--- config.mk ---
export PLATFORM = ihp-sg13g2
export DESIGN_NAME = argon_alu_seq
export DESIGN_NICKNAME = d
export VERILOG_FILES = /design/src/rtl/argon_pkg.sv /design/src/rtl/argon_alu_comb.sv /design/src/rtl/argon_alu_seq.sv
export SDC_FILE = /design/constraint.sdc
export NUM_CORES = 1
export LEC_CHECK = 0
export ABC_AREA = 0
export BUFFER_PORTS_ARGS = -buffer_cell sg13g2_buf_1
export CORE_MARGIN = 25
export CORE_UTILIZATION = 35
export CTS_CLUSTER_DIAMETER = 200
export DETAILED_ROUTE_END_ITERATION = 8
export HOLD_SLACK_MARGIN = 0.1
export PLACE_DENSITY = 0.49
export SETUP_SLACK_MARGIN = 0.02
export SYNTH_ARGS = -nofsm -noshare
export SYNTH_HDL_FRONTEND = slang
export SYNTH_HIERARCHICAL = 1
export SYNTH_SLANG_ARGS = --single-unit
--- constraint.sdc ---
create_clock -name clk -period 4.85 [get_ports clk]
set_input_delay 0.7275 -clock clk [delete_from_list [all_inputs] [get_ports clk]]
set_output_delay 0.7275 -clock clk [all_outputs]
set_load 0.02 [all_outputs]
--- src/rtl/argon_pkg.sv ---
// Shared Argon definitions: flag bit positions, ALU opcodes and the sequencer state type.
package argon_pkg;

    localparam int NFLAGS    = 6;
    localparam int F_CARRY   = 0;
    localparam int F_ZERO    = 1;
    localparam int F_EQUAL   = 2;
    localparam int F_GREATER = 3;
    localparam int F_LESS    = 4;
    localparam int F_BORROW  = 5;

    typedef enum logic [1:0] {IDLE, SHIFT, HOLD} alu_state_t;

    // Plain 4-bit vector so reserved encodings 0xD-0xF remain representable.
    typedef logic [3:0] alu_op_t;

    localparam alu_op_t ALU_ADD  = 4'h0;
    localparam alu_op_t ALU_ADC  = 4'h1;
    localparam alu_op_t ALU_SBC  = 4'h2;
    localparam alu_op_t ALU_CMP  = 4'h3;
    localparam alu_op_t ALU_INC  = 4'h4;
    localparam alu_op_t ALU_DEC  = 4'h5;
    localparam alu_op_t ALU_NAND = 4'h6;
    localparam alu_op_t ALU_AND  = 4'h7;
    localparam alu_op_t ALU_OR   = 4'h8;
    localparam alu_op_t ALU_NOR  = 4'h9;
    localparam alu_op_t ALU_XOR  = 4'hA;
    localparam alu_op_t ALU_LSH  = 4'hB;
    localparam alu_op_t ALU_RSH  = 4'hC;

    localparam alu_op_t ALU_LAST_LEGAL = ALU_RSH;

endpackage

--- src/rtl/argon_alu_comb.sv ---
// Single-step combinational ALU datapath. Shifts move one bit when the amount is
// non-zero and pass A through otherwise; the sequencer iterates them.
module argon_alu_comb
    import argon_pkg::*;
#(
    parameter int WIDTH   = 16,
    parameter int SHAMT_W = $clog2(WIDTH),
    parameter int NFLAGS  = argon_pkg::NFLAGS
) (
    input  alu_op_t           op_i,
    input  logic [WIDTH-1:0]  a_i,
    input  logic [WIDTH-1:0]  b_i,
    input  logic [NFLAGS-1:0] flags_i,
    output logic [WIDTH-1:0]  result_o,
    output logic [NFLAGS-1:0] flags_o,
    output logic              illegal_o
);

    localparam logic [WIDTH:0] ONE_W = {{WIDTH{1'b0}}, 1'b1};

    logic [WIDTH:0]       wide;
    logic [SHAMT_W-1:0]   shamt;

    assign shamt = b_i[SHAMT_W-1:0];

    always_comb begin
        wide      = '0;
        result_o  = '0;
        flags_o   = flags_i;
        illegal_o = 1'b0;
        unique case (op_i)
            ALU_ADD, ALU_ADC: begin
                wide = {1'b0, a_i} + {1'b0, b_i}
                     + {{WIDTH{1'b0}}, (op_i == ALU_ADC) & flags_i[F_CARRY]};
                result_o          = wide[WIDTH-1:0];
                flags_o[F_CARRY]  = wide[WIDTH];
                flags_o[F_BORROW] = 1'b0;
            end
            ALU_SBC: begin
                // Bit WIDTH of the extended difference is set exactly when a < b + bin.
                wide = {1'b0, a_i} - {1'b0, b_i} - {{WIDTH{1'b0}}, flags_i[F_BORROW]};
                result_o          = wide[WIDTH-1:0];
                flags_o[F_BORROW] = wide[WIDTH];
                flags_o[F_CARRY]  = ~wide[WIDTH];
            end
            ALU_CMP: begin
                result_o           = a_i;
                flags_o[F_EQUAL]   = (a_i == b_i);
                flags_o[F_GREATER] = (a_i > b_i);
                flags_o[F_LESS]    = (a_i < b_i);
            end
            ALU_INC: begin
                wide             = {1'b0, a_i} + ONE_W;
                result_o         = wide[WIDTH-1:0];
                flags_o[F_CARRY] = wide[WIDTH];
            end
            ALU_DEC: begin
                wide              = {1'b0, a_i} - ONE_W;
                result_o          = wide[WIDTH-1:0];
                flags_o[F_BORROW] = wide[WIDTH];
            end
            ALU_NAND, ALU_AND, ALU_OR, ALU_NOR, ALU_XOR: begin
                case (op_i)
                    ALU_NAND: result_o = ~(a_i & b_i);
                    ALU_AND:  result_o = a_i & b_i;
                    ALU_OR:   result_o = a_i | b_i;
                    ALU_NOR:  result_o = ~(a_i | b_i);
                    default:  result_o = a_i ^ b_i;
                endcase
                flags_o[F_CARRY]  = 1'b0;
                flags_o[F_BORROW] = 1'b0;
            end
            ALU_LSH: begin
                result_o         = (shamt != '0) ? {a_i[WIDTH-2:0], 1'b0} : a_i;
                flags_o[F_CARRY] = (shamt != '0) & a_i[WIDTH-1];
            end
            ALU_RSH: begin
                result_o         = (shamt != '0) ? {1'b0, a_i[WIDTH-1:1]} : a_i;
                flags_o[F_CARRY] = (shamt != '0) & a_i[0];
            end
            default: illegal_o = 1'b1;
        endcase
        if (!illegal_o) flags_o[F_ZERO] = (result_o == '0);
    end

endmodule

--- src/rtl/argon_alu_seq.sv ---
// Handshaked sequential ALU: accepts one op, iterates multi-bit shifts one bit per
// cycle, then holds result and flag register until the consumer takes them.
module argon_alu_seq
    import argon_pkg::*;
#(
    parameter int WIDTH   = 16,
    parameter int SHAMT_W = $clog2(WIDTH),
    parameter int NFLAGS  = argon_pkg::NFLAGS
) (
    input  logic              clk,
    input  logic              rst,
    input  logic              i_valid,
    output logic              o_ready,
    input  logic [3:0]        i_op,
    input  logic [WIDTH-1:0]  i_a,
    input  logic [WIDTH-1:0]  i_b,
    input  logic              i_flags_clr,
    output logic              o_valid,
    input  logic              i_ready,
    output logic [WIDTH-1:0]  o_result,
    output logic [NFLAGS-1:0] o_flags,
    output logic              o_illegal
);

    localparam logic [SHAMT_W-1:0] CNT_ONE   = {{(SHAMT_W-1){1'b0}}, 1'b1};
    localparam logic [WIDTH-1:0]   STEP_ONE  = {{(WIDTH-1){1'b0}}, 1'b1};

    alu_state_t          state_q, state_d;
    alu_op_t             op_q, op_d;
    logic [WIDTH-1:0]    result_q, result_d;
    logic [NFLAGS-1:0]   flags_q, flags_d, flags_eff;
    logic                illegal_q, illegal_d;
    logic [SHAMT_W-1:0]  cnt_q, cnt_d;

    alu_op_t             c_op;
    logic [WIDTH-1:0]    c_a, c_b, c_result;
    logic [NFLAGS-1:0]   c_flags_in, c_flags_out;
    logic                c_illegal;
    logic                is_shift;

    argon_alu_comb #(.WIDTH(WIDTH), .SHAMT_W(SHAMT_W), .NFLAGS(NFLAGS)) u_comb (
        .op_i     (c_op),
        .a_i      (c_a),
        .b_i      (c_b),
        .flags_i  (c_flags_in),
        .result_o (c_result),
        .flags_o  (c_flags_out),
        .illegal_o(c_illegal)
    );

    assign flags_eff = i_flags_clr ? '0 : flags_q;
    assign is_shift  = ((i_op == ALU_LSH) || (i_op == ALU_RSH)) && (i_b[SHAMT_W-1:0] != '0);

    always_comb begin
        state_d    = state_q;
        op_d       = op_q;
        result_d   = result_q;
        flags_d    = flags_q;
        illegal_d  = illegal_q;
        cnt_d      = cnt_q;
        c_op       = i_op;
        c_a        = i_a;
        c_b        = i_b;
        c_flags_in = flags_eff;
        case (state_q)
            IDLE: begin
                flags_d = flags_eff;
                if (i_valid) begin
                    op_d = i_op;
                    if (is_shift) begin
                        result_d  = i_a;
                        cnt_d     = i_b[SHAMT_W-1:0];
                        illegal_d = 1'b0;
                        state_d   = SHIFT;
                    end else begin
                        result_d  = c_result;
                        flags_d   = c_flags_out;
                        illegal_d = c_illegal;
                        state_d   = HOLD;
                    end
                end
            end
            SHIFT: begin
                // Iterate a 1-bit step on the accumulator; flags land only with the final step.
                c_op       = op_q;
                c_a        = result_q;
                c_b        = STEP_ONE;
                c_flags_in = flags_q;
                result_d   = c_result;
                cnt_d      = cnt_q - CNT_ONE;
                if (cnt_q == CNT_ONE) begin
                    flags_d = c_flags_out;
                    state_d = HOLD;
                end
            end
            HOLD:    if (i_ready) state_d = IDLE;
            default: state_d = IDLE;
        endcase
    end

    always_ff @(posedge clk) begin
        if (rst) begin
            state_q   <= IDLE;
            result_q  <= '0;
            flags_q   <= '0;
            illegal_q <= 1'b0;
            cnt_q     <= '0;
        end else begin
            state_q   <= state_d;
            result_q  <= result_d;
            flags_q   <= flags_d;
            illegal_q <= illegal_d;
            cnt_q     <= cnt_d;
        end
    end

    always_ff @(posedge clk) op_q <= op_d;

    assign o_ready   = (state_q == IDLE);
    assign o_valid   = (state_q == HOLD);
    assign o_result  = result_q;
    assign o_flags   = flags_q;
    assign o_illegal = illegal_q;

endmodule
==> metrics.md, run 1 <==
| Metric | Value |
|---|---|
| Most frequent cells in the layout | buf_1, o21ai_1, nor2_1 |
| Total gr overflow | 0 |
| Dpl cells | 1226 |
| FMAX | 0.265 GHz |
| Maximum vdd ir drop | 2.05 mV |
| Wire per inst | 31.7 um |
| Row count | 49 |
| Power per cell area | 85.2 mW/mm2 |
| Total CTS buffers | 9 |
| Sequential share of power | 36.5% |
| Post-CTS sizing | 0 |
| Slew Viols, Final | 0 |
| Antenna violations before repair | 0 |
| First-pass GRT wire length | 59200 um |
| Period utilization | 77.9% |
| H-tree levels | 3 |
| Lkg Pwr | 1390 nW |
| Slew @ Worst Pin | 641 ps |
| Syn Std Cell Area | 0.0125 mm2 |
| GRT Total Usage | 8.85% |
| Fin cells | 1242 |
| Dpl hpwl | 32500 um |
| RSZ-0062 raised after global routing | no |
| Post-DRT Antenna Nets | 0 |
| Core box area | 0.0349 mm2 |
| Final WL | 39400 um |
| Antenna diodes | 0 |
| Clock sinks | 33 |
| Seq/Total Area, Yosys | 12.9% |
| Sw Pwr | 0.000411 W |
| Relative max-transition margin | 74.5% |
| Final RePlAce weighted congestion | 0.530 |
| Cts hold-fix bufs | 0 |
| Critical path arrival | 3830 ps |
| Internal power | 0.000701 W |
| Initial Util | 35.9% |
| Crit path cell chain | nor2b_1, buf_1, mux2_1, buf_1, inv_1, nor2_1, o21ai_1, and2_1, a21oi_1, or4_1, a221oi_1, nand4_1, or4_1, nor4_2, a21o_1, nor2b_1, mux2_1 |
| Most common cell after layout, fill and taps aside | buf_1 |
| Chip height | 239 um |
| Port bufs | 65 |
| Post-synthesis cell count | 1152 |
| Critical Path RT | 4910 ps |
| Die area | 0.0572 mm2 |
| Critical path class | reg2reg |
| Max-fanout violation count | 0 |
| Root Driver | buf_8 |
| CP endpoint kind | flop |
| Via count | 8701 |
| Buffer depth of the longest clock path | 2 |
| Clk slew on worst S/H paths | 30 ps |
| Mean Syn Cell Area | 10.9 um2 |
| Logic pwr share | 42.7% |
| TNS Setup | 0 ps |
| Setup Fix Bufs, Post-CTS | 0 |
| Max Fanout on Critical Path | 8 |
| Startpoint types | flop |
| Yosys cell types | 39 |
| Slowest CP cell | o21ai_1 |
| Die W | 239 um |
| CTS tree | done |
| Share of cells above drive strength 1 | 2.17% |
| Vias in the first global route | 8473 |
| Clock share of power | 20.9% |
| Vias per cell | 7.01 |
| Final clock skew | 3.48 ps |
| Ys flop type | dfrbpq_1 |
| Status | finished clean |
| Synth Warn # | 4 |
| Hold Violations, Final | 0 |
| Tmin final | 3780 ps |
| Synth-to-Final Area Change | 4.30% |
| N_taps | 0 |
| Largest net degree at the start of global routing | 9 |
| Flops & latches, synth | 33 |
| Worst path max stage delay | 320 ps |
| Switch share | 36.9% |
| Drt pass-1 iters | 8 |
| Total Nets Final | 1278 |
| Clk Latency, worst-skew pair | 170 ps |
| Iter 0 DRT Violations | 624 |
| # setup viols final | 0 |
| Maxcap violations | 0 |
| Ports | 66 |
| DRC | 0 |
| HP Class | reg2reg |
-- power by group through the flow --
stage | Sequential [W] | Combinational [W] | Clock (W)
floorplan | 0.000415 | 0.000340 | 0
global placement | 0.000410 | 0.000468 | 0
detailed placement | 0.000410 | 0.000466 | 0
CTS | 0.000407 | 0.000468 | 0.000235
global route | 0.000408 | 0.000521 | 0.000248
finish | 0.000407 | 0.000475 | 0.000232
-- area by class of cell --
type / instances / area [um2]
Inverter: 42 / 230
Sequential cell: 33 / 1620
Clock buffer: 9 / 212
Timing Repair Buffer: 169 / 1230
Tie cell: 33 / 240
Fill cell: 2434 / 21900
Clock inverter: 7 / 38.1
Multi-Input combinational cell: 949 / 9510
-- logic make-up (layout without fill, tap and decap cells) --
kind of cell	count (synthesis)	after routing	share of synthesized area (%)
AO/OA/AOI/OAI	346	346	28.8
other	1	33	0.0579
multiplexers	29	29	4.20
buffers and inverters	169	227	11.2
flip-flops	33	33	12.9
AND/OR/NAND/NOR	541	541	39.1
XOR/XNOR	33	33	3.82
-- worst max-delay path, delay by kind of cell (launching register included) --
| kind | cells | cell delay (ps) |
|---|---|---|
| buf+inv | 3 | 630 |
| simple gates | 8 | 1700 |
| compound gates | 4 | 710 |
| mux | 2 | 390 |
| flops | 1 | 230 |
-- sequential cells by signal (all words and copies together), names as in the netlist --
register,flops
cnt_q,4
o_flags,6
o_illegal,1
o_result,16
op_q,4
state_q,2
-- synthesized netlist by cell type, types with 6 or more instances --
master	number	share of area, %
or4_1	9	1.0
a22oi_1	62	5.4
or2_1	24	1.7
nor2_1	94	5.4
or3_1	6	0.61
xnor2_1	27	3.1
and2_1	71	5.1
nand3_1	66	4.8
a221oi_1	35	4.1
nand4_1	21	1.8
a21o_1	44	4.5
buf_1	86	5.0
nor3_1	41	3.0
nand2b_1	37	2.7
nor2b_1	28	2.0
and3_1	8	0.81
and4_1	6	0.69
a21oi_1	74	5.4
nor4_1	17	1.5
inv_1	41	1.8
xor2_1	6	0.69
buf_2	21	1.5
dfrbpq_1	33	13
nand3b_1	8	0.81
buf_4	15	1.7
o21ai_1	130	9.4
nand2_1	90	5.2
mux2_1	29	4.2
-- stage by stage --
stage	area, um2	total power [W]	worst slack [ps]	hold slack [ps]	utilization [%]
6_report	13100	0.00111	1070	301	37.4
4_1_cts	13100	0.00111	1110	306	37.4
3_3_place_gp	12800	0.000878	1080	302	36.7
2_1_floorplan	12800	0.000756	1900	270	-
5_1_grt	13100	0.00118	797	332	37.4
3_5_place_dp	12800	0.000876	1100	298	36.7
-- metal layers --
metal,wire length [um],track usage (%)
Metal5,67,0.0300
Metal4,1920,0.0526
Metal3,19500,15.7
Metal2,17900,20.0
-- path summary, 6_finish.rpt --
check                                from                       to  slack [ps]  depth (start not counted)
setup reg to reg  state_q[0]$_SDFFE_PP0P_  o_flags[1]$_SDFFE_PP0P_        1070                         17
setup / recovery  state_q[0]$_SDFFE_PP0P_  o_flags[1]$_SDFFE_PP0P_        1070                         17
hold reg to reg     cnt_q[3]$_SDFFE_PP0P_    cnt_q[3]$_SDFFE_PP0P_         300                          2
hold / removal      cnt_q[3]$_SDFFE_PP0P_    cnt_q[3]$_SDFFE_PP0P_         300                          2
No activity file was read; power rests on OpenSTA's default activity.
==> run 2, diff against run 1 <==
--- a/config.mk
+++ b/config.mk
@@ -12,7 +12,7 @@
 export CTS_CLUSTER_DIAMETER = 200
 export DETAILED_ROUTE_END_ITERATION = 8
 export HOLD_SLACK_MARGIN = 0.1
-export PLACE_DENSITY = 0.49
+export PLACE_DENSITY = 0.51
 export SETUP_SLACK_MARGIN = 0.02
 export SYNTH_ARGS = -nofsm -noshare
 export SYNTH_HDL_FRONTEND = slang
==> constraint.sdc (replaced) <==
create_clock -name clk -period 3.4 [get_ports clk]
set_input_delay 0.51 -clock clk [delete_from_list [all_inputs] [get_ports clk]]
set_output_delay 0.51 -clock clk [all_outputs]
set_load 0.02 [all_outputs]
==> run 2 against run 1 <==
Routed wire length grew 3.1%; die area is the same; critical path depth up 2; maximum frequency grew 16%; sequential cell count unchanged; combinational power increased by 50%; non-clock buffer count rose by 69; clock skew is essentially flat; critical path type unchanged; largest cell class unchanged; highest routed layer unchanged.
==> metrics.md, run 2 (same netlist as run 1, synthesis figures left out) <==
| Metric | Value |
|---|---|
| Wire per inst | 31.0 um (-2.3%) |
| Iter 0 DRT Violations | 649 (+4.0%) |
| Slowest CP cell | a221oi_1 |
| Ports | 66 (unchanged) |
| Final WL | 40600 um (+3.1%) |
| Cts hold-fix bufs | 0 (unchanged) |
| Total Nets Final | 1347 (+5.4%) |
| R2r worst-path depth | 19 (+2) |
| Maximum vdd ir drop | 2.76 mV (+35%) |
| DRC | 0 (unchanged) |
| Total gr overflow | 0 (unchanged) |
| Status | finished clean |
| RR Endpoint | o_flags[1]$_SDFFE_PP0P_ |
| Max Fanout on Critical Path | 7 (-1) |
| Dpl cells | 1286 (+4.9%) |
| Relative max-transition margin | 79.5% (+5.1 points) |
| # setup viols final | 0 (unchanged) |
| Via count | 8982 (+3.2%) |
| Hold depth | 2 (unchanged) |
| CTS tree | done |
| Vias in the first global route | 8795 (+3.8%) |
| Filler instances | 2450 (+0.66%) |
| Row count | 49 (unchanged) |
| CP endpoint kind | flop |
| CP delay by family, top | simple AND/OR/NAND/NOR gates |
| Post-DRT Antenna Nets | 0 (unchanged) |
| Worst Hold End | cnt_q[3]$_SDFFE_PP0P_ |
| Clk slew on worst S/H paths | 30 ps (about the same) |
| Hold_sp | cnt_q[3]$_SDFFE_PP0P_ |
| Core box area | 0.0349 mm2 (unchanged) |
| Dpl hpwl | 33600 um (+3.5%) |
| Critical path arrival | 3310 ps (-520 ps) |
| Max-fanout violation count | 0 (unchanged) |
| Slew Viols, Final | 0 (unchanged) |
| FMAX | 0.307 GHz (+16%) |
| Tot Pwr | 0.00162 W (+45%) |
| Hold Violations, Final | 0 (unchanged) |
| Total CTS buffers | 9 (unchanged) |
| Maxcap violations | 0 (unchanged) |
| Final RePlAce weighted congestion | 0.519 (-2.1%) |
| Synth-to-Final Area Change | 8.93% |
| Share of cells above drive strength 1 | 3.81% (+1.6 points) |
| H-tree levels | 3 (unchanged) |
| Fin cells | 1311 (+5.6%) |
| Flop2flop setup slack | 140 ps (-930 ps) |
| Final clock skew | 3.49 ps (+0.0183 ps) |
| HP Class | reg2reg |
| Die area | 0.0572 mm2 (unchanged) |
| GRT Total Usage | 9.01% (+0.15 points) |
| Buffer depth of the longest clock path | 2 (unchanged) |
| Clock sinks | 33 (unchanged) |
| Initial Util | 35.9% (unchanged) |
| N_taps | 0 (unchanged) |
| Worst path max stage delay | 280 ps (-40 ps) |
| Vias per cell | 6.85 (-2.2%) |
| Power per cell area | 118 mW/mm2 (+39%) |
| Slew @ Worst Pin | 514 ps (-127 ps) |
| Most common cell after layout, fill and taps aside | buf_1 |
| Critical path class | reg2reg |
| Root Driver | buf_8 |
| Crit path cell chain | nor2b_2, buf_1, mux2_1, nor2b_2, nand4_1, a221oi_1, buf_2, o21ai_1, buf_1, buf_1, a22oi_1, nor2_1, mux2_1, a221oi_1, nand4_1, nor4_2, a21o_1, nor2b_1, mux2_1 |
| First-pass GRT wire length | 60500 um (+2.1%) |
| Clk Latency, worst-skew pair | 170 ps (about the same) |
| Startpoint types | flop |
| TNS Setup | 0 ps (unchanged) |
| Worst path buffer plus inverter count | 4 (+1) |
| Antenna diodes | 0 (unchanged) |
| RSZ-0062 raised after global routing | no |
| Most frequent cells in the layout | buf_1, o21ai_1, nor2_1 |
| Drt pass-1 iters | 5 (-3) |
| Tmin final | 3260 ps (-519 ps) |
| Period utilization | 95.8% (+18 points) |
| Antenna violations before repair | 0 (unchanged) |
| Critical Path RT | 3450 ps (-1460 ps) |
| Die W | 239 um (unchanged) |
| Port bufs | 65 (unchanged) |
| Chip height | 239 um (unchanged) |
| Largest net degree at the start of global routing | 9 (unchanged) |
| Max reg flops | 16 (unchanged) |
| FF-to-FF Start | state_q[0]$_SDFFE_PP0P_ |
| Lkg Pwr | 1340 nW (-3.0%) |
==> run 2: metal layers <==
| metal | wire (um) | up-vias | global-route usage [%] |
|---|---|---|---|
| Metal2 | 18200 | 4231 | 20.2 |
| Metal3 | 20000 | 359 | 16.0 |
| Metal1 | - | 4380 | - |
| Metal5 | 108 | - | 0 |
| Metal4 | 2230 | 12 | 0.218 |
==> run 2: final cells by class <==
cell class / count / area (um2) / area share, %
Inverter: 42 / 230 / 1.69
Clock inverter: 7 / 38.1 / 0.279
Multi-Input combinational cell: 949 / 9530 / 69.8
Clock buffer: 9 / 212 / 1.55
Sequential cell: 33 / 1620 / 11.8
Tie cell: 33 / 240 / 1.75
Timing Repair Buffer: 238 / 1780 / 13.1
==> run 2: timing repair <==
action                     CTS  global route
hold endpoints to repair     0             0
resized for setup            0             6
setup endpoints to repair    0             4
setup buffers                0             9
==> run 2: worst max-delay path by stage <==
| stage | endpoint | cells after the start | start |
|---|---|---|---|
| floorplan | o_flags[1]$_SDFFE_PP0P_ | 20 | state_q[0]$_SDFFE_PP0P_ |
| global placement | o_flags[1]$_SDFFE_PP0P_ | 19 | state_q[0]$_SDFFE_PP0P_ |
| detailed placement | o_flags[1]$_SDFFE_PP0P_ | 19 | state_q[0]$_SDFFE_PP0P_ |
| CTS | o_flags[1]$_SDFFE_PP0P_ | 19 | state_q[0]$_SDFFE_PP0P_ |
| global route | o_flags[1]$_SDFFE_PP0P_ | 19 | state_q[0]$_SDFFE_PP0P_ |
| finish | o_flags[1]$_SDFFE_PP0P_ | 19 | state_q[0]$_SDFFE_PP0P_ |
==> run 2: where the power goes <==
| group | switching, W | internal (W) |
|---|---|---|
| clock network | 0.000123 | 0.000200 |
| registers | 0.0000154 | 0.000565 |
| logic | 0.000457 | 0.000255 |
| total | 0.000596 | 0.00102 |
==> run 2: through the flow <==
step,area [um2],hold WS (ps),util (%),worst slack (ps)
after floorplan,12800,270,-,519
after global placement,13300,292,38.1,70.6
after detailed placement,13300,295,38.1,58.9
after CTS,13600,306,38.8,33.1
after global routing,13700,329,39.1,24.2
final,13700,302,39.1,141
==> run 2: worst min-delay path: stages, from the launching register on <==
cell      delay, ps
dfrbpq_1        180
nand4_1          40
o21ai_1          40
